The PDK used here is IHP SG13G2 with a modified .lib file: the timing, capacitance and power values were changed, while the .lef, .gds and wire RC files are unchanged. All results below are for the modified .lib, and differ from what the original PDK gives.

--- src/rtl/cpu_shift_pkg.sv ---
// Shared definitions for the ARM data-processing immediate encoder:
// FSM state encoding, immediate field widths and the rotate helper.
package cpu_shift_pkg;

  // Rotate field and 8-bit payload of a 12-bit ARM immediate.
  localparam int ROT_W   = 4;
  localparam int IMM8_W  = 8;
  localparam int IMM12_W = ROT_W + IMM8_W;

  // All sixteen even rotate amounts are searched by default.
  localparam int ROT_STEPS_DEFAULT = 16;

  typedef enum logic [1:0] {
    IDLE,
    SEARCH,
    DONE
  } enc_state_e;

  // Registered result presented on the out_* ports while in DONE.
  typedef struct packed {
    logic               ok;
    logic [IMM12_W-1:0] imm12;
    logic               inv;
    logic               carry;
    logic               c_upd;
  } enc_result_t;

  // Rotate left by 2*rot. A shift by 32 yields zero, so rot = 0 is the identity.
  function automatic logic [31:0] rol32(input logic [31:0] x, input logic [ROT_W-1:0] rot);
    logic [5:0] sh;
    sh = {1'b0, rot, 1'b0};
    return (x << sh) | (x >> (6'd32 - sh));
  endfunction

endpackage

--- src/rtl/imm8_fit_check.sv ---
// Combinational test of whether a 32-bit value is representable as an
// 8-bit payload rotated right by 2*rot; also returns that payload.
module imm8_fit_check
  import cpu_shift_pkg::*;
(
  input  logic [31:0]       value,
  input  logic [ROT_W-1:0]  rot,
  output logic              fit,
  output logic [IMM8_W-1:0] imm8
);

  logic [31:0] rotated;

  // Undo the decoder's rotate-right; a fit leaves nothing above the low byte.
  always_comb begin
    rotated = rol32(value, rot);
    fit     = (rotated[31:IMM8_W] == '0);
    imm8    = rotated[IMM8_W-1:0];
  end

endmodule

--- src/rtl/immediate_encoder.sv ---
// Sequential ARM immediate encoder: accepts a 32-bit constant, walks the
// rotate amounts one per clock testing both the value and its complement,
// and reports the first (lowest-rotate, plain-preferred) encoding found.
module immediate_encoder
  import cpu_shift_pkg::*;
#(
  parameter int ROT_STEPS = ROT_STEPS_DEFAULT
) (
  input  logic               clk,
  input  logic               reset_n,
  input  logic               in_valid,
  output logic               in_ready,
  input  logic [31:0]        in_value,
  output logic               out_valid,
  input  logic               out_ready,
  output logic               out_ok,
  output logic [IMM12_W-1:0] out_imm12,
  output logic               out_inv,
  output logic               out_carry,
  output logic               out_c_upd
);

  localparam logic [ROT_W-1:0] ROT_LAST = ROT_W'(ROT_STEPS - 1);

  enc_state_e        state, state_nxt;
  logic [ROT_W-1:0]  rot_cnt, rot_cnt_nxt;
  enc_result_t       res, res_nxt;
  logic              load;

  logic [31:0]       val_plain, val_inv;
  logic              fit_plain, fit_inv;
  logic [IMM8_W-1:0] imm8_plain, imm8_inv;

  imm8_fit_check u_fit_plain (
    .value (val_plain),
    .rot   (rot_cnt),
    .fit   (fit_plain),
    .imm8  (imm8_plain)
  );

  imm8_fit_check u_fit_inv (
    .value (val_inv),
    .rot   (rot_cnt),
    .fit   (fit_inv),
    .imm8  (imm8_inv)
  );

  // Next-state, search step and result selection.
  always_comb begin
    // NOTE: every output of this block gets a default first so no path infers a latch.
    state_nxt   = state;
    rot_cnt_nxt = rot_cnt;
    res_nxt     = res;
    load        = 1'b0;
    unique case (state)
      IDLE: begin
        if (in_valid) begin
          load        = 1'b1;
          rot_cnt_nxt = '0;
          state_nxt   = SEARCH;
        end
      end
      SEARCH: begin
        if (fit_plain) begin
          // Decoded value equals the tested value, so its MSB is the shifter carry.
          res_nxt.ok    = 1'b1;
          res_nxt.imm12 = {rot_cnt, imm8_plain};
          res_nxt.inv   = 1'b0;
          res_nxt.carry = (rot_cnt != '0) && val_plain[31];
          res_nxt.c_upd = (rot_cnt != '0);
          state_nxt     = DONE;
        end else if (fit_inv) begin
          res_nxt.ok    = 1'b1;
          res_nxt.imm12 = {rot_cnt, imm8_inv};
          res_nxt.inv   = 1'b1;
          res_nxt.carry = (rot_cnt != '0) && val_inv[31];
          res_nxt.c_upd = (rot_cnt != '0);
          state_nxt     = DONE;
        end else if (rot_cnt == ROT_LAST) begin
          res_nxt   = '0;
          state_nxt = DONE;
        end else begin
          rot_cnt_nxt = rot_cnt + ROT_W'(1);
        end
      end
      DONE: begin
        if (out_ready) state_nxt = IDLE;
      end
      default: state_nxt = IDLE;
    endcase
  end

  // Control state, rotate counter and result registers.
  always_ff @(posedge clk) begin
    // NOTE: sequential state uses non-blocking assignments so every register samples pre-edge values.
    if (!reset_n) begin
      state   <= IDLE;
      rot_cnt <= '0;
      res     <= '0;
    end else begin
      state   <= state_nxt;
      rot_cnt <= rot_cnt_nxt;
      res     <= res_nxt;
    end
  end

  // Operand capture on acceptance; held unchanged for the whole search.
  always_ff @(posedge clk) begin
    // NOTE: pure datapath, only read in SEARCH after a load, so it needs no reset.
    if (load) begin
      val_plain <= in_value;
      val_inv   <= ~in_value;
    end
  end

  assign in_ready  = (state == IDLE);
  assign out_valid = (state == DONE);
  assign out_ok    = res.ok;
  assign out_imm12 = res.imm12;
  assign out_inv   = res.inv;
  assign out_carry = res.carry;
  assign out_c_upd = res.c_upd;

endmodule

--- config.mk ---
export PLATFORM = ihp-sg13g2
export DESIGN_NAME = immediate_encoder
export DESIGN_NICKNAME = d
export VERILOG_FILES = /design/src/rtl/cpu_shift_pkg.sv /design/src/rtl/imm8_fit_check.sv /design/src/rtl/immediate_encoder.sv
export SDC_FILE = /design/constraint.sdc
export NUM_CORES = 1
export LEC_CHECK = 0
export ABC_AREA = 1
export BUFFER_PORTS_ARGS = -buffer_cell sg13g2_buf_1
export CAP_MARGIN = 10
export CORE_ASPECT_RATIO = 1.4
export CORE_UTILIZATION = 50
export CTS_CLUSTER_DIAMETER = 30
export DETAILED_ROUTE_END_ITERATION = 8
export LIB_FILES = /design/modified/sg13g2_stdcell_typ_1p20V_25C.lib
export PLACE_DENSITY = 0.68
export SLEW_MARGIN = 0
export SYNTH_ARGS = -nofsm -noshare
export SYNTH_HDL_FRONTEND = slang
export SYNTH_SLANG_ARGS = --single-unit
--- constraint.sdc ---
create_clock -name clk -period 1.9 [get_ports clk]
set_input_delay 0.19 -clock clk [delete_from_list [all_inputs] [get_ports clk]]
set_output_delay 0.19 -clock clk [all_outputs]
set_load 0.02 [all_outputs]
--- ihp-sg13g2_excerpts/config.mk ---
# Some lines of ihp-sg13g2/config.mk
# The design's config.mk overrides what is set with ?=.
export DONT_USE_CELLS += \
sg13g2_lgcp_1 \
sg13g2_sighold \
sg13g2_slgcp_1 \
sg13g2_dfrbp_2
export MIN_ROUTING_LAYER    ?= Metal2
export MAX_ROUTING_LAYER    ?= Metal5
--- ihp-sg13g2_excerpts/tech.lef ---
# Some lines of ihp-sg13g2/lef/sg13g2_tech.lef
LAYER Metal1
  TYPE ROUTING ;
  DIRECTION HORIZONTAL ;
  PITCH 0.42 ;
  WIDTH 0.16 ;
END Metal1
LAYER Metal2
  TYPE ROUTING ;
  DIRECTION VERTICAL ;
  PITCH 0.48 ;
  WIDTH 0.20 ;
END Metal2
LAYER Metal3
  TYPE ROUTING ;
  DIRECTION HORIZONTAL ;
  PITCH 0.42 ;
  WIDTH 0.20 ;
END Metal3
LAYER Metal4
  TYPE ROUTING ;
  DIRECTION VERTICAL ;
  PITCH 0.48 ;
  WIDTH 0.20 ;
END Metal4
LAYER Metal5
  TYPE ROUTING ;
  DIRECTION HORIZONTAL ;
  PITCH 0.42 ;
  WIDTH 0.20 ;
END Metal5
# Some lines of ihp-sg13g2/lef/sg13g2_stdcell.lef
SITE CoreSite
  CLASS CORE ;
  SIZE 0.48 BY 3.78 ;
END CoreSite
--- ihp-sg13g2_excerpts/setRC.tcl ---
# Some lines of ihp-sg13g2/setRC.tcl
# kohm/um and pF/um, for estimates until the routed wires are extracted.
set_layer_rc -layer Metal2 -resistance 2.53519E-03 -capacitance 1.69121E-04
set_layer_rc -layer Metal3 -resistance 1.54329E-03 -capacitance 1.82832E-04
set_layer_rc -layer Metal4 -resistance 6.31424E-04 -capacitance 1.66454E-04
set_layer_rc -layer Metal5 -resistance 6.84051E-04 -capacitance 8.57431E-05
set_wire_rc -signal -resistance 2.07259E-03 -capacitance 1.73072E-04
set_wire_rc -clock -resistance 2.48603E-03 -capacitance 1.44812E-04
--- ihp-sg13g2_excerpts/modified/cells.lib ---
/* Modified .lib (not the original IHP SG13G2 values) */
/* Excerpt of the modified library that the flow read. Cells: for some kinds of gate, the type with
   the most instances after synthesis (run 1). Some cells of the worst setup path after synthesis
   (run 1) are included. Some of that path's arcs have their delay table, with only the index points
   near the path's slews and loads. Further tables are examples, with their first few index points
   only. Other cells, attributes and tables are omitted. */
/* /design/modified/sg13g2_stdcell_typ_1p20V_25C.lib (modified) */
library (sg13g2_stdcell_typ_1p20V_25C) {
  delay_model : table_lookup;
  capacitive_load_unit (1,pf);
  leakage_power_unit : "1pW";
  time_unit : "1ns";
  voltage_unit : "1V";
  nom_voltage : 1.2;
  power_lut_template (POWER_7x7ds1) {
    variable_1 : input_transition_time;
    variable_2 : total_output_net_capacitance;
  }
  lu_table_template (TIMING_DELAY_7x7ds1) {
    variable_1 : input_net_transition;
    variable_2 : total_output_net_capacitance;
  }
  power_lut_template (passive_POWER_7x1ds1) {
    variable_1 : input_transition_time;
  }
  cell (sg13g2_a21oi_1) {
    area : 9.072;
    cell_leakage_power : 222.085;
    pin (Y) {
      direction : "output";
      function : "!((A1*A2)+B1)";
      internal_power () {
        related_pin : "B1";
        rise_power (POWER_7x7ds1) {
          index_1 ("0.0186, 0.0966, 0.174");
          index_2 ("0.001, 0.0234, 0.039");
          values ( \
            "0.00244731, 0.00293559, 0.00289055", \
            "0.00238244, 0.00266401, 0.00271643", \
            "0.00255049, 0.00258047, 0.00264541" \
          );
        }
      }
    }
    pin (A1) {
      direction : "input";
      capacitance : 0.0029235;
      rise_capacitance : 0.00289634;
      fall_capacitance : 0.00295066;
    }
    pin (A2) {
      direction : "input";
      capacitance : 0.00295801;
      rise_capacitance : 0.00300295;
      fall_capacitance : 0.00291307;
    }
    pin (B1) {
      direction : "input";
      capacitance : 0.00279194;
      rise_capacitance : 0.00286034;
      fall_capacitance : 0.00272356;
    }
  }
  cell (sg13g2_a21oi_2) {
    area : 14.5152;
    pin (Y) {
      direction : "output";
      function : "!((A1*A2)+B1)";
      timing () {
        related_pin : "A1";
        timing_sense : negative_unate;
        timing_type : combinational;
        cell_rise (TIMING_DELAY_7x7ds1) {
          index_1 ("0.0186, 0.0966");
          index_2 ("0.001, 0.0468, 0.078");
          values ( \
            "0.0375665, 0.157098, 0.236722", \
            "0.0592222, 0.185586, 0.265615" \
          );
        }
      }
    }
    pin (A1) {
      direction : "input";
      capacitance : 0.00563865;
      rise_capacitance : 0.00558537;
      fall_capacitance : 0.00569192;
    }
    pin (A2) {
      direction : "input";
      capacitance : 0.00589787;
      rise_capacitance : 0.00598622;
      fall_capacitance : 0.00580952;
    }
    pin (B1) {
      direction : "input";
      capacitance : 0.00547091;
      rise_capacitance : 0.0056082;
      fall_capacitance : 0.0053336;
    }
  }
  cell (sg13g2_and2_1) {
    area : 9.072;
    cell_leakage_power : 279.348;
    pin (X) {
      direction : "output";
      function : "(A*B)";
      timing () {
        related_pin : "A";
        timing_sense : positive_unate;
        timing_type : combinational;
        cell_rise (TIMING_DELAY_7x7ds1) {
          index_1 ("0.0186, 0.0966");
          index_2 ("0.001, 0.0234");
          values ( \
            "0.0629826, 0.128328", \
            "0.0935628, 0.159833" \
          );
        }
      }
    }
    pin (A) {
      direction : "input";
      capacitance : 0.00239001;
      rise_capacitance : 0.00239171;
      fall_capacitance : 0.0023883;
    }
    pin (B) {
      direction : "input";
      capacitance : 0.00238395;
      rise_capacitance : 0.00243413;
      fall_capacitance : 0.00233378;
    }
  }
  cell (sg13g2_buf_1) {
    area : 7.2576;
    cell_leakage_power : 285.721;
    pin (X) {
      direction : "output";
      function : "A";
    }
    pin (A) {
      direction : "input";
      capacitance : 0.00162964;
      rise_capacitance : 0.00165077;
      fall_capacitance : 0.00160852;
    }
  }
  cell (sg13g2_buf_4) {
    area : 14.5152;
    pin (X) {
      direction : "output";
      function : "A";
      timing () {
        related_pin : "A";
        timing_sense : positive_unate;
        timing_type : combinational;
        cell_fall (TIMING_DELAY_7x7ds1) {
          index_1 ("0.0186, 0.0966");
          index_2 ("0.001, 0.0936");
          values ( \
            "0.057449, 0.116514", \
            "0.0918575, 0.151851" \
          );
        }
      }
    }
    pin (A) {
      direction : "input";
      capacitance : 0.00266555;
      rise_capacitance : 0.00277862;
      fall_capacitance : 0.00255248;
    }
  }
  cell (sg13g2_dfrbpq_1) {
    area : 48.9888;
    cell_leakage_power : 801.51;
    pin (Q) {
      direction : "output";
      function : "IQ";
      timing () {
        related_pin : "CLK";
        timing_sense : non_unate;
        timing_type : rising_edge;
        cell_rise (TIMING_DELAY_7x7ds1) {
          index_1 ("0.0186, 0.0966, 0.174");
          index_2 ("0.001, 0.0234");
          values ( \
            "0.117234, 0.166167", \
            "0.145412, 0.194776", \
            "0.164664, 0.213938" \
          );
        }
      }
    }
    pin (CLK) {
      direction : "input";
      capacitance : 0.00196647;
      rise_capacitance : 0.00210824;
      fall_capacitance : 0.00180108;
      internal_power () {
        rise_power (passive_POWER_7x1ds1) {
          index_1 ("0.0186, 0.0966");
          values ( \
            "0.00938978, 0.00906142" \
          );
        }
      }
    }
    pin (D) {
      direction : "input";
      capacitance : 0.00100793;
      rise_capacitance : 0.00100077;
      fall_capacitance : 0.0010151;
    }
    pin (RESET_B) {
      direction : "input";
      capacitance : 0.00361153;
      rise_capacitance : 0.00361858;
      fall_capacitance : 0.00360565;
    }
    ff (IQ,IQN) {
      clear : "RESET_B'";
      clocked_on : "CLK";
      next_state : "D";
    }
  }
  cell (sg13g2_inv_1) {
    area : 5.4432;
    cell_leakage_power : 85.0543;
    pin (Y) {
      direction : "output";
      function : "!(A)";
    }
    pin (A) {
      direction : "input";
      capacitance : 0.00215059;
      rise_capacitance : 0.0021894;
      fall_capacitance : 0.00211178;
    }
  }
  cell (sg13g2_inv_16) {
    area : 34.4736;
    pin (Y) {
      direction : "output";
      function : "!(A)";
      timing () {
        related_pin : "A";
        timing_sense : negative_unate;
        timing_type : combinational;
        cell_fall (TIMING_DELAY_7x7ds1) {
          index_1 ("0.0186, 0.0966");
          index_2 ("0.001, 0.3744, 0.624");
          values ( \
            "0.0160756, 0.0644618, 0.0940406", \
            "0.0294402, 0.102996, 0.135271" \
          );
        }
      }
    }
    pin (A) {
      direction : "input";
      capacitance : 0.0326555;
      rise_capacitance : 0.0332359;
      fall_capacitance : 0.032075;
    }
  }
  cell (sg13g2_mux2_1) {
    area : 18.144;
    cell_leakage_power : 445.874;
    pin (X) {
      direction : "output";
      function : "(!S*A0)+(S*A1)";
      timing () {
        related_pin : "A0";
        timing_sense : positive_unate;
        timing_type : combinational;
        cell_rise (TIMING_DELAY_7x7ds1) {
          index_1 ("0.0186, 0.0966, 0.174");
          index_2 ("0.001, 0.0234");
          values ( \
            "0.0824283, 0.156109", \
            "0.119481, 0.193509", \
            "0.144695, 0.219655" \
          );
        }
      }
    }
    pin (A0) {
      direction : "input";
      capacitance : 0.00278055;
      rise_capacitance : 0.00282301;
      fall_capacitance : 0.00273808;
    }
    pin (A1) {
      direction : "input";
      capacitance : 0.00288461;
      rise_capacitance : 0.0029269;
      fall_capacitance : 0.00284232;
    }
    pin (S) {
      direction : "input";
      capacitance : 0.00505031;
      rise_capacitance : 0.00509659;
      fall_capacitance : 0.00500403;
    }
  }
  cell (sg13g2_nand2_1) {
    area : 7.2576;
    cell_leakage_power : 180.365;
    pin (Y) {
      direction : "output";
      function : "!(A*B)";
      internal_power () {
        related_pin : "B";
        rise_power (POWER_7x7ds1) {
          index_1 ("0.0186, 0.0966");
          index_2 ("0.001, 0.0234, 0.039");
          values ( \
            "0.00247441, 0.00266157, 0.00263026", \
            "0.0022809, 0.00248889, 0.00249548" \
          );
        }
      }
    }
    pin (A) {
      direction : "input";
      capacitance : 0.00242418;
      rise_capacitance : 0.00245922;
      fall_capacitance : 0.00238914;
    }
    pin (B) {
      direction : "input";
      capacitance : 0.00250162;
      rise_capacitance : 0.00260067;
      fall_capacitance : 0.00240257;
    }
  }
  cell (sg13g2_nand2_2) {
    area : 10.8864;
    pin (Y) {
      direction : "output";
      function : "!(A*B)";
      timing () {
        related_pin : "B";
        timing_sense : negative_unate;
        timing_type : combinational;
        cell_rise (TIMING_DELAY_7x7ds1) {
          index_1 ("0.0186, 0.0966, 0.174");
          index_2 ("0.001, 0.0468, 0.078");
          values ( \
            "0.0236282, 0.0867117, 0.128433", \
            "0.0468218, 0.128164, 0.171158", \
            "0.0587514, 0.161324, 0.208906" \
          );
        }
        cell_fall (TIMING_DELAY_7x7ds1) {
          index_1 ("0.0186, 0.0966");
          index_2 ("0.001, 0.0468, 0.078");
          values ( \
            "0.0321982, 0.127858, 0.19169", \
            "0.0550613, 0.163347, 0.227867" \
          );
        }
      }
    }
    pin (A) {
      direction : "input";
      capacitance : 0.00469696;
      rise_capacitance : 0.00477474;
      fall_capacitance : 0.00461919;
    }
    pin (B) {
      direction : "input";
      capacitance : 0.00479903;
      rise_capacitance : 0.00499994;
      fall_capacitance : 0.00459812;
    }
  }
  cell (sg13g2_nor2_1) {
    area : 7.2576;
    cell_leakage_power : 169.993;
    pin (Y) {
      direction : "output";
      function : "!(A+B)";
    }
    pin (A) {
      direction : "input";
      capacitance : 0.00212848;
      rise_capacitance : 0.00210853;
      fall_capacitance : 0.00214843;
    }
    pin (B) {
      direction : "input";
      capacitance : 0.00204334;
      rise_capacitance : 0.00209494;
      fall_capacitance : 0.00199174;
    }
  }
  cell (sg13g2_nor2b_1) {
    area : 9.072;
    pin (Y) {
      direction : "output";
      function : "!(A+!B_N)";
      timing () {
        related_pin : "B_N";
        timing_sense : positive_unate;
        timing_type : combinational;
        cell_rise (TIMING_DELAY_7x7ds1) {
          index_1 ("0.0186, 0.0966");
          index_2 ("0.001, 0.0234");
          values ( \
            "0.0877065, 0.247903", \
            "0.128623, 0.289122" \
          );
        }
      }
    }
    pin (A) {
      direction : "input";
      capacitance : 0.00204644;
      rise_capacitance : 0.00209817;
      fall_capacitance : 0.00199471;
    }
    pin (B_N) {
      direction : "input";
      capacitance : 0.00158615;
      rise_capacitance : 0.00160729;
      fall_capacitance : 0.00156502;
    }
  }
  cell (sg13g2_o21ai_1) {
    area : 9.072;
    cell_leakage_power : 365.99;
    pin (Y) {
      direction : "output";
      function : "!((A1+A2)*B1)";
      timing () {
        related_pin : "A1";
        timing_sense : negative_unate;
        timing_type : combinational;
        cell_rise (TIMING_DELAY_7x7ds1) {
          index_1 ("0.0186, 0.0966, 0.174");
          index_2 ("0.001, 0.0234, 0.039");
          values ( \
            "0.0882308, 0.295188, 0.436899", \
            "0.12586, 0.337962, 0.480047", \
            "0.150327, 0.37457, 0.517175" \
          );
        }
      }
    }
    pin (A1) {
      direction : "input";
      capacitance : 0.0028321;
      rise_capacitance : 0.00290991;
      fall_capacitance : 0.00275429;
    }
    pin (A2) {
      direction : "input";
      capacitance : 0.0028061;
      rise_capacitance : 0.00296313;
      fall_capacitance : 0.00264907;
    }
    pin (B1) {
      direction : "input";
      capacitance : 0.00269609;
      rise_capacitance : 0.00277168;
      fall_capacitance : 0.0026205;
    }
  }
  cell (sg13g2_tiehi) {
    area : 7.2576;
    cell_leakage_power : 90.0025;
    pin (L_HI) {
      direction : "output";
      function : "1";
    }
  }
}
# results with the modified .lib
-- Cells and area after synthesis (run 1), for the excerpt's cell types
- instances and area (cell ; count ; area (µm²)):
    nand2_1 ; 463 ; 3360.3
    dfrbpq_1 ; 86 ; 4213.0
    a21oi_1 ; 80 ; 725.8
    inv_1 ; 71 ; 386.5
    o21ai_1 ; 53 ; 480.8
    nand2_2 ; 33 ; 359.3
    nor2_1 ; 33 ; 239.5
    buf_1 ; 30 ; 217.7
    mux2_1 ; 21 ; 381.0
    a21oi_2 ; 13 ; 188.7
    buf_4 ; 6 ; 87.1
    nor2b_1 ; 4 ; 36.3
    and2_1 ; 3 ; 27.2
    inv_16 ; 1 ; 34.5
    tiehi ; 1 ; 7.3
    types not in the excerpt (18) ; 286 ; 3449.1
    total ; 1184 ; 14194.0

-- Cell delays on the worst setup path before layout (run 1)
Ideal clock, no wire load.
- path type: reg2reg
- launch clock arrival: 0.0000 ns
- arc by arc (cell ; timing arc ; edges ; slew at the input (ns) ; load (pF) ; cell delay (ns) ; arrival at the output (ns)):
    dfrbpq_1 ; CLK->Q ; rise->rise ; 0.0000 ; 0.0125 ; 0.1355 ; 0.1355
    buf_16 ; A->X ; rise->rise ; 0.0459 ; 0.0457 ; 0.0718 ; 0.2074
    inv_16 ; A->Y ; rise->fall ; 0.0244 ; 0.0247 ; 0.0202 ; 0.2276
    nand2_2 ; B->Y ; fall->rise ; 0.0115 ; 0.0145 ; 0.0396 ; 0.2673
    nand2_2 ; A->Y ; rise->fall ; 0.0396 ; 0.0061 ; 0.0433 ; 0.3106
    buf_8 ; A->X ; fall->fall ; 0.0331 ; 0.0455 ; 0.0788 ; 0.3894
    buf_16 ; A->X ; fall->fall ; 0.0302 ; 0.0370 ; 0.0691 ; 0.4585
    buf_8 ; A->X ; fall->fall ; 0.0214 ; 0.0293 ; 0.0684 ; 0.5269
    a21oi_1 ; A1->Y ; fall->rise ; 0.0245 ; 0.0026 ; 0.0514 ; 0.5783
    nand4_1 ; D->Y ; rise->fall ; 0.0482 ; 0.0042 ; 0.1140 ; 0.6923
    nand2_1 ; A->Y ; fall->rise ; 0.0866 ; 0.0016 ; 0.0415 ; 0.7338
    nor2b_1 ; B_N->Y ; rise->rise ; 0.0305 ; 0.0050 ; 0.1225 ; 0.8564
    nand2_2 ; B->Y ; rise->fall ; 0.0769 ; 0.0046 ; 0.0576 ; 0.9139
    nand2_2 ; A->Y ; fall->rise ; 0.0312 ; 0.0063 ; 0.0302 ; 0.9442
    buf_8 ; A->X ; rise->rise ; 0.0284 ; 0.0270 ; 0.0652 ; 1.0093
    nand2_2 ; A->Y ; rise->fall ; 0.0252 ; 0.0086 ; 0.0448 ; 1.0541
    nand2_2 ; B->Y ; fall->rise ; 0.0381 ; 0.0172 ; 0.0533 ; 1.1074
    nand2_2 ; A->Y ; rise->fall ; 0.0490 ; 0.0026 ; 0.0380 ; 1.1454
    buf_4 ; A->X ; fall->fall ; 0.0255 ; 0.0250 ; 0.0758 ; 1.2212
    nand2_2 ; A->Y ; fall->rise ; 0.0313 ; 0.0125 ; 0.0394 ; 1.2606
    buf_16 ; A->X ; rise->rise ; 0.0408 ; 0.0486 ; 0.0700 ; 1.3307
    nand2_2 ; A->Y ; rise->fall ; 0.0248 ; 0.0057 ; 0.0383 ; 1.3690
    a21oi_2 ; A1->Y ; fall->rise ; 0.0298 ; 0.0010 ; 0.0407 ; 1.4097
- arrival time: 1.4097 ns
- required time: 1.8078 ns
- slack: 0.3982 ns

# results with the modified .lib
==> qor.txt, run 1 <==
STATUS
-------------------------------------------------------------------------------------
Outcome                                                                  finished with violations
Violated checks                                                          fanout limit

PLACE
-------------------------------------------------------------------------------------
Detailed Place HPWL                                                          28970 um
Final RePlAce weighted congestion                                              0.5568
Port Buf Inserts                                                                   53
Pre-CTS setup slack                                                          42.12 ps

STA
-------------------------------------------------------------------------------------
Setup clock skew after layout                                                7.219 ps
Count of endpoints failing hold in the final timing report                          0
Worst slew pin tran                                                          370.8 ps
Final min period                                                              1771 ps
Least setup slack across all paths after layout                              128.6 ps
Setup tns final                                                                  0 ps
Peak Freq                                                                   564.5 MHz
Headroom to the max-slew limit                                                 85.21%
Final cycle utilization of the critical path                                   93.23%
Total count of max-transition violations in the final report                        0
Number of max-fanout violations in the final report                                 1
Smallest hold slack                                                          108.5 ps
Setup violation total in the final timing report                                    0

CRITICAL PATH
-------------------------------------------------------------------------------------
Critical setup path kind                                                      reg2reg
Worst-path fanout max                                                               7
Startpoint class of the critical path                                            flop
Data arrival time at the worst-slack endpoint                                 1910 ps
Cell seen most often among critical-path stages                          sg13g2_nand2_2
Max incr delay on CP                                                           190 ps
Delay-heaviest family, CP                                                simple AND/OR/NAND/NOR gates
Worst setup EP type                                                              flop
Required time of the worst setup path                                         2040 ps
Cells along the critical path                                            inv_16 > nand2_2 > nand2_2 > buf_8 > buf_1 > a21oi_1 > nand2_1 > nand2_1 > nand2_1 > nor2_1 > nand3_1 > nand2_1 > nand2_2 > nand2_2 > nand2_2 > nand2_2 > nand2_2 > nand2_2 > buf_2 > nand2_2 > a21oi_2
Buf/Inv on CP                                                                       4
Cell type of the slowest stage on the worst timing path                  sg13g2_dfrbpq_2

CTS
-------------------------------------------------------------------------------------
Sinks on Clock Net                                                                 86
Clock buffers created by TritonCTS                                                 17
Worst skew pair latency                                                        240 ps
H-tree levels                                                                       4
Buffer cell driving the clock tree root                                  sg13g2_buf_8
Clock-pin slew of the registers on the worst-case setup and hold paths          30 ps
Deepest clock path buffer count                                                     2
TritonCTS clock tree                                                             done

DIE
-------------------------------------------------------------------------------------
Die outline area                                                          0.04157 mm2
Tap cell count                                                                      0
Standard cell core area                                                   0.02793 mm2
Io pins                                                                            54
Standard-cell row count                                                            52
Effective utilization at floorplan                                             50.83%
Die X                                                                        177.4 um
Vert. Die Dim                                                                234.4 um

POWER AND IR DROP
-------------------------------------------------------------------------------------
VDD IR-drop max                                                              22.27 mV
P per Cell Area                                                          372.2 mW/mm2
Pleak                                                                         1376 nW
Overall power of the completed layout                                        5.906 mW

LAYOUT
-------------------------------------------------------------------------------------
Area growth from synthesis to layout                                           11.79%
Layout Nets                                                                      1449
Number of antenna cells inserted                                                    0
Number of fill cells in the layout                                               1711
Share of cells above drive strength 1                                          9.008%

GLOBAL ROUTE
-------------------------------------------------------------------------------------
Total gr overflow                                                                   0
Initial antenna violation count                                                     0
Global-route usage over all layers                                             11.40%
Via count of the first global-routing pass                                       8187
First-pass GRT wire length                                                   53420 um
Pin count of the biggest net entering global routing                               17

YOSYS
-------------------------------------------------------------------------------------
Syn Std Cell Area                                                         0.01419 mm2
Top cells by area in the synthesized netlist                             sg13g2_dfrbpq_1, sg13g2_nand2_1, sg13g2_nand3_1, sg13g2_a21oi_1, sg13g2_buf_8
Number of library cell types mapped by synthesis                                   33
Most used standard cells in the synthesized netlist                      sg13g2_nand2_1, sg13g2_nand3_1, sg13g2_dfrbpq_1, sg13g2_a21oi_1, sg13g2_inv_1
Dominant cell type by area after synthesis                               sg13g2_dfrbpq_1
Sequential-to-total area share from yosys stat                                 29.68%
Post-synth top area share                                                      29.68%
Flip-flop cell with the highest count after synthesis                    sg13g2_dfrbpq_1
Syn_area_per_cell                                                           11.99 um2
Dominant cell by count in the synthesized netlist                        sg13g2_nand2_1
Register bit count reported by yosys                                               86
Cells after Synth                                                                1184
YS warnings                                                                         1

ROUTE
-------------------------------------------------------------------------------------
Remaining routing DRC violations                                                    0
Number of antenna-violating nets in the routed design                               0
Total iterations of the first detailed-routing run                                  5
Wire length after detailed routing                                           34900 um
Wire per inst                                                                24.56 um
Routed vias                                                                      8553
Number of DRC violations after detailed-routing iteration 0                       664
Vias per inst                                                                   6.019

FLOW RUN
-------------------------------------------------------------------------------------
Count of max-cap constraint violations                                              0

MIN PATH
-------------------------------------------------------------------------------------
Min-Delay Path Class                                                           in2reg

[worst paths after layout]
kind	from	to	slack [ps]	depth (start not counted)
max reg2reg	rot_cnt[1]	out_imm12[2]	130	21
max	rot_cnt[1]	out_imm12[2]	130	21
min reg2reg	val_inv[3]	val_inv[3]	230	2
min	in_value[20]	val_inv[20]	110	2
[registers in the layout, indices dropped and copies added (netlist names)]
name       flops
out_carry      1
val_plain     32
out_inv        1
state          2
out_c_upd      1
rot_cnt        4
out_imm12     12
val_inv       32
out_ok         1
[logic make-up (layout without fill, tap and decap cells)]
family          after synthesis  count (layout)  share of synthesized area [%]
compound gates              162             162                          11.26
mux                          21              21                          2.684
buf+inv                     154             306                          13.14
simple gates                760             760                          43.18
flops                        86              86                          29.68
other cells                   1              86                        0.05113
[layout by cell type, fill, tap and decap left out, types with 21 or more instances in the layout]
cell type        count
sg13g2_a21oi_1      80
sg13g2_buf_1       163
sg13g2_buf_2        33
sg13g2_dfrbpq_1     84
sg13g2_inv_1        81
sg13g2_mux2_1       21
sg13g2_nand2_1     459
sg13g2_nand2_2      37
sg13g2_nand3_1     169
sg13g2_nor2_1       30
sg13g2_o21ai_1      53
sg13g2_tiehi        86
[worst reg2reg max path: stages (launching register included)]
cell and delay, ps:
sg13g2_dfrbpq_2 190, sg13g2_inv_16 40, sg13g2_nand2_2 50, sg13g2_nand2_2 150, sg13g2_buf_8 120, sg13g2_buf_1 110
sg13g2_a21oi_1 100, sg13g2_nand2_1 90, sg13g2_nand2_1 50, sg13g2_nand2_1 50, sg13g2_nor2_1 70, sg13g2_nand3_1 100
sg13g2_nand2_1 60, sg13g2_nand2_2 50, sg13g2_nand2_2 50, sg13g2_nand2_2 60, sg13g2_nand2_2 40, sg13g2_nand2_2 50
sg13g2_nand2_2 50, sg13g2_buf_2 120, sg13g2_nand2_2 60, sg13g2_a21oi_2 50
[power by group]
| part | switching [mW] | total (mW) | internal, mW |
|---|---|---|---|
| clock network | 0.520 | 2.16 | 1.64 |
| registers | 0.101 | 2.37 | 2.27 |
| logic | 0.804 | 1.38 | 0.575 |
[routing by layer]
layer   routed length, um  part of all wire, %  vias up  GRT usage (%)
Metal3              14110                   40      433          16.44
Metal2              17310                   50     3822          29.66
Metal4               3432                  9.8        6         0.9533
Metal5                 55                 0.16        -              0
Metal1                  -                    -     4292              -
[area by class of cell]
type                            instances  area [um2]  share of cell area [%]
Sequential cell                        86        4217                   26.58
Clock buffer                           17       749.3                   4.723
Multi-Input combinational cell        943        8148                   51.36
Clock inverter                         10       54.43                  0.3431
Tie cell                               86       624.2                   3.934
Timing Repair Buffer                  201        1573                   9.914
Inverter                               78       500.8                   3.156
[through the flow]
step,instance area [um2],std cells,utilization (%)
after detailed placement,14890,1385,53.30
final,15870,1421,56.82
after global placement,14890,1385,53.30
after floorplan,14810,1269,-
after CTS,15690,1412,56.18
after global routing,15870,1421,56.82
[what timing repair did]
item	4_1_cts	5_1_grt
hold buffers	0	0
setup endpoints to repair	0	22
hold endpoints to repair	0	0
gates resized for setup	0	28
setup buffers	0	10
(Power assumes the default switching activity.)
==> run 2, diff against run 1 <==
--- a/config.mk
+++ b/config.mk
@@ -9,6 +9,7 @@
 export BUFFER_PORTS_ARGS = -buffer_cell sg13g2_buf_1
 export CAP_MARGIN = 10
 export CORE_ASPECT_RATIO = 1.4
+export CORE_MARGIN = 17
 export CORE_UTILIZATION = 50
 export CTS_CLUSTER_DIAMETER = 30
 export DETAILED_ROUTE_END_ITERATION = 8
==> constraint.sdc (replaced) <==
create_clock -name clk -period 2 [get_ports clk]
set_input_delay 0.2 -clock clk [delete_from_list [all_inputs] [get_ports clk]]
set_output_delay 0.2 -clock clk [all_outputs]
set_load 0.02 [all_outputs]
# results with the modified .lib
==> run 2 against run 1 <==
The run still ends with fanout limit unresolved. Combinational power shrank 7%. Critical endpoint is now rot_cnt[1]. Design area shrank 1.3%. Largest cell class unchanged. Largest power group unchanged. Setup slack better by 30 ps. Clock skew shrank 3.0 ps. Clock power down 6%. Cell count fell by 1.4%.
==> qor.txt, run 2 (synthesis results as in run 1) <==
STA
-------------------------------------------------------------------------------------
Setup violation total in the final timing report                                    0   unchanged
Final min period                                                              1841 ps   was 1771 ps
Setup tns final                                                                  0 ps   unchanged
Worst slew pin tran                                                          333.8 ps   was 370.8 ps
Final cycle utilization of the critical path                                   92.05%   was 93.23%
Unrepaired setup endpoints after global routing                                 false
Total count of max-transition violations in the final report                        0   unchanged
Least setup slack across all paths after layout                              158.9 ps   was 128.6 ps
Number of max-fanout violations in the final report                                 1   unchanged
Headroom to the max-slew limit                                                 86.69%   was 85.21%
Smallest hold slack                                                          119.2 ps   was 108.5 ps
Setup clock skew after layout                                                4.180 ps   was 7.219 ps
Peak Freq                                                                   543.2 MHz   was 564.5 MHz
Count of endpoints failing hold in the final timing report                          0   unchanged

DIE
-------------------------------------------------------------------------------------
Die X                                                                        176.4 um   was 177.4 um
Tap cell count                                                                      0   unchanged
Die outline area                                                          0.04116 mm2   was 0.04157 mm2
Vert. Die Dim                                                                233.4 um   was 234.4 um
Effective utilization at floorplan                                             50.83%   unchanged
Io pins                                                                            54   unchanged
Standard cell core area                                                   0.02793 mm2   unchanged
Standard-cell row count                                                            52   unchanged

CTS
-------------------------------------------------------------------------------------
Deepest clock path buffer count                                                     2   unchanged
Worst skew pair latency                                                        230 ps   was 240 ps
TritonCTS clock tree                                                             done   unchanged
Buffer cell driving the clock tree root                                  sg13g2_buf_8   unchanged
Clock buffers created by TritonCTS                                                 17   unchanged
Clock-pin slew of the registers on the worst-case setup and hold paths          20 ps   was 30 ps
H-tree levels                                                                       4   unchanged
Sinks on Clock Net                                                                 86   unchanged

GLOBAL ROUTE
-------------------------------------------------------------------------------------
Via count of the first global-routing pass                                       8124   was 8187
Total gr overflow                                                                   0   unchanged
Pin count of the biggest net entering global routing                               17   unchanged
Global-route usage over all layers                                             11.27%   was 11.40%
First-pass GRT wire length                                                   52680 um   was 53420 um
Initial antenna violation count                                                     0   unchanged

ROUTE
-------------------------------------------------------------------------------------
Routed vias                                                                      8466   was 8553
Number of antenna-violating nets in the routed design                               0   unchanged
Total iterations of the first detailed-routing run                                  7   was 5
Vias per inst                                                                   6.043   was 6.019
Remaining routing DRC violations                                                    0   unchanged
Wire length after detailed routing                                           34340 um   was 34900 um
Number of DRC violations after detailed-routing iteration 0                       721   was 664
Wire per inst                                                                24.51 um   was 24.56 um

PLACE
-------------------------------------------------------------------------------------
Pre-CTS setup slack                                                          66.95 ps   was 42.12 ps
Port Buf Inserts                                                                   53   unchanged
Final RePlAce weighted congestion                                              0.5797   was 0.5568
Area post-placement                                                       0.01472 mm2   was 0.01489 mm2
Detailed Place HPWL                                                          28660 um   was 28970 um
Dpl cells                                                                        1366   was 1385

CRITICAL PATH
-------------------------------------------------------------------------------------
End point of the critical path                                             rot_cnt[1]   was out_imm12[2]
Critical register-to-register path endpoint                                rot_cnt[1]   was out_imm12[2]
Timing startpoint of the critical path                                     rot_cnt[0]   was rot_cnt[1]
Worst setup EP type                                                              flop   unchanged
Startpoint class of the critical path                                            flop   unchanged
Required time of the worst setup path                                         2140 ps   was 2040 ps
Worst Reg2Reg Path Length in Cells                                                 19   was 21
Data arrival time at the worst-slack endpoint                                 1980 ps   was 1910 ps
Startpoint of the lowest-slack register-to-register path                   rot_cnt[0]   was rot_cnt[1]
Slack of the worst reg-to-reg path                                             160 ps   was 130 ps
Worst-path fanout max                                                               8   was 7
Critical setup path kind                                                      reg2reg   unchanged

LAYOUT
-------------------------------------------------------------------------------------
Final cell count without fillers                                                 1401   was 1421
Layout Nets                                                                      1429   was 1449
Most frequent cells in the layout                                        sg13g2_nand2_1, sg13g2_nand3_1, sg13g2_buf_1, sg13g2_tiehi, sg13g2_dfrbpq_1   unchanged
Number of fill cells in the layout                                               1763   was 1711
Final design utilization                                                       56.06%   was 56.82%
Number of antenna cells inserted                                                    0   unchanged
Post-route cell area                                                      0.01566 mm2   was 0.01587 mm2
Area growth from synthesis to layout                                           10.30%   was 11.79%
Most common cell after layout, fill and taps aside                       sg13g2_nand2_1   unchanged
Share of cells above drive strength 1                                          7.923%   was 9.008%

STATUS
-------------------------------------------------------------------------------------
Outcome                                                                  finished with violations   unchanged
Violated checks                                                          fanout limit   unchanged

POWER AND IR DROP
-------------------------------------------------------------------------------------
P per Cell Area                                                          355.9 mW/mm2   was 372.2 mW/mm2
Pleak                                                                         1369 nW   was 1376 nW
Overall power of the completed layout                                        5.572 mW   was 5.906 mW
VDD IR-drop max                                                              20.16 mV   was 22.27 mV

FLOW RUN
-------------------------------------------------------------------------------------
Count of max-cap constraint violations                                              0   unchanged

MIN PATH
-------------------------------------------------------------------------------------
Min-Delay Path Class                                                           in2reg   unchanged

-- run 2: cell count changes in the layout (fill, tap and decap cells not counted), sizes merged --
cell and delta:
buf -20
-- run 2: how the worst min path moves through the flow --
stage                       from          end  cells past startpoint
floorplan            val_inv[14]  val_inv[14]                      2
global placement     val_inv[14]  val_inv[14]                      2
detailed placement   val_inv[14]  val_inv[14]                      2
CTS                 in_value[12]  val_inv[12]                      2
global route         in_value[7]   val_inv[7]                      2
finish              in_value[12]  val_inv[12]                      2
-- run 2: what timing repair did --
item                                    CTS  global route
setup buffers                             0             8
resized for setup                         0            24
hold buffers                              0             0
endpoints found under the setup margin    0            22
-- run 2: critical path, cell delays in order, from the launching register on --
cell and delay [ps]:
sg13g2_dfrbpq_1 180, sg13g2_buf_4 130, sg13g2_buf_2 110, sg13g2_buf_1 120
sg13g2_o21ai_1 100, sg13g2_inv_1 50, sg13g2_nand2_1 70, sg13g2_nand2_1 40
sg13g2_nand2_1 90, sg13g2_nor3_2 100, sg13g2_nand2_1 100, sg13g2_nor2b_1 100
sg13g2_nand2_2 60, sg13g2_nand2_2 50, sg13g2_nand2_2 60, sg13g2_buf_1 80
sg13g2_nand3_1 70, sg13g2_buf_2 100, sg13g2_nand3_1 70, sg13g2_a21oi_1 80
-- run 2: where the power goes --
part	switching (mW)	total, mW	internal [mW]
Combinational	0.763	1.29	0.525
Sequential	0.0941	2.25	2.15
Clock	0.480	2.04	1.55
Total	1.34	5.57	4.23
-- run 2: area by class of cell --
type                    count  area [um2]  share of cell area, %
clock buffers              17       749.3                  4.786
clock inverters            10       54.43                 0.3477
inverters                  78       500.8                  3.199
multi-input cells         943        8139                  51.99
flip-flops and latches     86        4215                  26.92
tie cells                  86       624.2                  3.987
repair buffers            181        1374                  8.773
-- run 2: per-layer routing --
layer	share of wire (%)	up-vias	GRT usage, %	wire length [um]
Metal4	9.2	15	0.9731	3162
Metal1	-	4254	-	-
Metal5	0.26	-	0	89
Metal2	50	3821	29.35	17070
Metal3	41	376	16.26	14020
==> run 3, diff against run 2 <==
--- a/config.mk
+++ b/config.mk
@@ -8,7 +8,7 @@
 export ABC_AREA = 1
 export BUFFER_PORTS_ARGS = -buffer_cell sg13g2_buf_1
 export CAP_MARGIN = 10
-export CORE_ASPECT_RATIO = 1.4
+export CORE_ASPECT_RATIO = 1.5
 export CORE_MARGIN = 17
 export CORE_UTILIZATION = 50
 export CTS_CLUSTER_DIAMETER = 30
# results with the modified .lib
==> run 3 against run 2 <==
Combinational power about the same. Non-clock buffer count up 6. Largest power group unchanged. Maximum frequency up 2.0%. Count of clock-buffer cells in the layout unchanged. The run still ends with fanout limit unresolved. Die area up 0.18%. Global-route usage up 0.065 points. Register-to-register slack better by 40 ps. Power up 0.46%. Sequential share of layout area down 0.085 points. Wire length up 0.57%. Critical endpoint is now rot_cnt[0]. Critical path depth down 2. Via count up 1.0%.
==> qor.txt, run 3 (synthesis results as in run 1) <==
STATUS
-------------------------------------------------------------------------------------
Outcome                                                                  finished with violations   unchanged
Violated checks                                                          fanout limit   unchanged

CRITICAL PATH
-------------------------------------------------------------------------------------
Max incr delay on CP                                                           230 ps   was 180 ps
Startpoint class of the critical path                                            flop   unchanged
Startpoint of the lowest-slack register-to-register path                   rot_cnt[2]   was rot_cnt[0]
Worst-path fanout max                                                               8   unchanged
Worst Reg2Reg Path Length in Cells                                                 17   was 19
Cells along the critical path                                            inv_8 > buf_1 > nor2_1 > inv_1 > nor2_1 > a21oi_2 > nand2_1 > nor2_1 > nand3_1 > nand2_1 > nand2_2 > nand2_2 > nand2_2 > nand3_1 > nand2_1 > nand2_1 > a21oi_1   was buf_4 > buf_2 > buf_1 > o21ai_1 > inv_1 > nand2_1 > nand2_1 > nand2_1 > nor3_2 > nand2_1 > nor2b_1 > nand2_2 > nand2_2 > nand2_2 > buf_1 > nand3_1 > buf_2 > nand3_1 > a21oi_1
Data arrival time at the worst-slack endpoint                                 1950 ps   was 1980 ps
Cell type of the slowest stage on the worst timing path                  sg13g2_dfrbpq_1   unchanged
Worst setup EP type                                                              flop   unchanged
Timing startpoint of the critical path                                     rot_cnt[2]   was rot_cnt[0]
Critical setup path kind                                                      reg2reg   unchanged
Critical register-to-register path endpoint                                rot_cnt[0]   was rot_cnt[1]
End point of the critical path                                             rot_cnt[0]   was rot_cnt[1]
Cell seen most often among critical-path stages                          sg13g2_nand2_1   unchanged
Required time of the worst setup path                                         2150 ps   was 2140 ps
Slack of the worst reg-to-reg path                                             200 ps   was 160 ps

STA
-------------------------------------------------------------------------------------
Peak Freq                                                                   554.1 MHz   was 543.2 MHz
Headroom to the max-slew limit                                                 88.40%   was 86.69%
Count of endpoints failing hold in the final timing report                          0   unchanged
Least setup slack across all paths after layout                              195.2 ps   was 158.9 ps
Number of max-fanout violations in the final report                                 1   unchanged
Worst slew pin tran                                                          290.9 ps   was 333.8 ps
Total count of max-transition violations in the final report                        0   unchanged
Final min period                                                              1805 ps   was 1841 ps
Smallest hold slack                                                          118.4 ps   was 119.2 ps
Final cycle utilization of the critical path                                   90.24%   was 92.05%
Setup tns final                                                                  0 ps   unchanged
Setup violation total in the final timing report                                    0   unchanged
Setup clock skew after layout                                                13.47 ps   was 4.180 ps

GLOBAL ROUTE
-------------------------------------------------------------------------------------
Global-route usage over all layers                                             11.33%   was 11.27%
Pin count of the biggest net entering global routing                               17   unchanged
Initial antenna violation count                                                     0   unchanged
Via count of the first global-routing pass                                       8078   was 8124
Total gr overflow                                                                   0   unchanged
First-pass GRT wire length                                                   52660 um   was 52680 um

PLACE
-------------------------------------------------------------------------------------
Port Buf Inserts                                                                   53   unchanged
Detailed Place HPWL                                                          28930 um   was 28660 um
Pre-CTS setup slack                                                          90.70 ps   was 66.95 ps
Area post-placement                                                       0.01475 mm2   was 0.01472 mm2
Dpl cells                                                                        1369   was 1366
Final RePlAce weighted congestion                                              0.5317   was 0.5797

LAYOUT
-------------------------------------------------------------------------------------
Layout Nets                                                                      1435   was 1429
Number of fill cells in the layout                                               1787   was 1763
Most frequent cells in the layout                                        sg13g2_nand2_1, sg13g2_nand3_1, sg13g2_buf_1, sg13g2_tiehi, sg13g2_dfrbpq_1   unchanged
Number of antenna cells inserted                                                    0   unchanged
Post-route cell area                                                      0.01571 mm2   was 0.01566 mm2
Share of cells above drive strength 1                                          8.600%   was 7.923%
Most common cell after layout, fill and taps aside                       sg13g2_nand2_1   unchanged
Area growth from synthesis to layout                                           10.70%   was 10.30%
Final cell count without fillers                                                 1407   was 1401

ROUTE
-------------------------------------------------------------------------------------
Wire per inst                                                                24.55 um   was 24.51 um
Number of antenna-violating nets in the routed design                               0   unchanged
Routed vias                                                                      8554   was 8466
Number of DRC violations after detailed-routing iteration 0                       748   was 721
Total iterations of the first detailed-routing run                                  4   was 7
Remaining routing DRC violations                                                    0   unchanged
Wire length after detailed routing                                           34540 um   was 34340 um
Vias per inst                                                                   6.080   was 6.043

CTS
-------------------------------------------------------------------------------------
H-tree levels                                                                       4   unchanged
Worst skew pair latency                                                        240 ps   was 230 ps
TritonCTS clock tree                                                             done   unchanged
Clock buffers created by TritonCTS                                                 17   unchanged
CTS Hold Buffers Added                                                              0   unchanged
Buffer cell driving the clock tree root                                  sg13g2_buf_8   unchanged
Clock-pin slew of the registers on the worst-case setup and hold paths          20 ps   about the same
Sinks on Clock Net                                                                 86   unchanged
Deepest clock path buffer count                                                     2   unchanged

DIE
-------------------------------------------------------------------------------------
Standard-cell row count                                                            54   was 52
Die outline area                                                          0.04124 mm2   was 0.04116 mm2
Standard cell core area                                                   0.02802 mm2   was 0.02793 mm2
Effective utilization at floorplan                                             50.65%   was 50.83%
Tap cell count                                                                      0   unchanged
Io pins                                                                            54   unchanged
Vert. Die Dim                                                                240.4 um   was 233.4 um
Die X                                                                        171.6 um   was 176.4 um

POWER AND IR DROP
-------------------------------------------------------------------------------------
P per Cell Area                                                          356.3 mW/mm2   was 355.9 mW/mm2
VDD IR-drop max                                                              10.32 mV   was 20.16 mV
Pleak                                                                         1372 nW   was 1369 nW

FLOW RUN
-------------------------------------------------------------------------------------
Count of max-cap constraint violations                                              0   unchanged

MIN PATH
-------------------------------------------------------------------------------------
Min-Delay Path Class                                                           in2reg   unchanged

[run 3: cell types whose count changed in the layout (fill, tap and decap cells not counted), moves of 2 or more]
cell / before / now
sg13g2_buf_2: 21 / 30
sg13g2_buf_1: 157 / 155
sg13g2_nand2_1: 459 / 457
sg13g2_nand2_2: 37 / 39
[run 3: worst min-delay path by stage]
stage / from / to / slack (ps) / cells after the start
floorplan: val_inv[14] / val_inv[14] / 200 / 2
global placement: val_inv[14] / val_inv[14] / 220 / 2
detailed placement: val_inv[14] / val_inv[14] / 220 / 2
CTS: in_value[17] / val_inv[17] / 100 / 2
global route: in_value[8] / val_inv[8] / 90 / 2
finish: in_value[17] / val_inv[17] / 120 / 2
[run 3: per-layer routing]
| metal | GRT usage (%) | vias to the layer above | wire [um] |
|---|---|---|---|
| Metal1 | - | 4265 | - |
| Metal2 | 29.60 | 3848 | 17380 |
| Metal3 | 16.01 | 435 | 13660 |
| Metal4 | 1.140 | 6 | 3469 |
| Metal5 | 0 | - | 29 |
[run 3: area by class of cell]
class | instances | area, um2 | area share, %
Clock buffer | 17 | 749.3 | 4.769
Clock inverter | 10 | 54.43 | 0.3464
Inverter | 78 | 500.8 | 3.187
Multi-Input combinational cell | 943 | 8141 | 51.81
Sequential cell | 86 | 4217 | 26.84
Tie cell | 86 | 624.2 | 3.972
Timing Repair Buffer | 187 | 1426 | 9.076
[run 3: worst max-delay path, delay by kind of cell, from the launching register on]
| family | cells | cell delay (ps) |
|---|---|---|
| and+or+nand+nor | 12 | 1080 |
| buffers and inverters | 3 | 280 |
| DFF | 1 | 230 |
| AOI/OAI and AO/OA | 2 | 110 |
[run 3: timing repair]
item                                   in CTS  in global routing
setup buffers                               0                 11
gates resized for setup                     0                 25
setup endpoints to repair                   0                 21
endpoints found under the hold margin       0                  0
[run 3: through the flow]
| step | utilization, % | power (mW) |
|---|---|---|
| final | 56.07 | 5.598 |
| after global routing | 56.07 | 5.864 |
| after CTS | 55.51 | 5.588 |
| after detailed placement | 52.64 | 3.504 |
| after global placement | 52.64 | 3.495 |
| after floorplan | - | 3.203 |
[run 3: where the power goes]
part           internal [mW]  switching [mW]
Clock                   1.56           0.500
Sequential              2.15          0.0957
Combinational          0.534           0.756
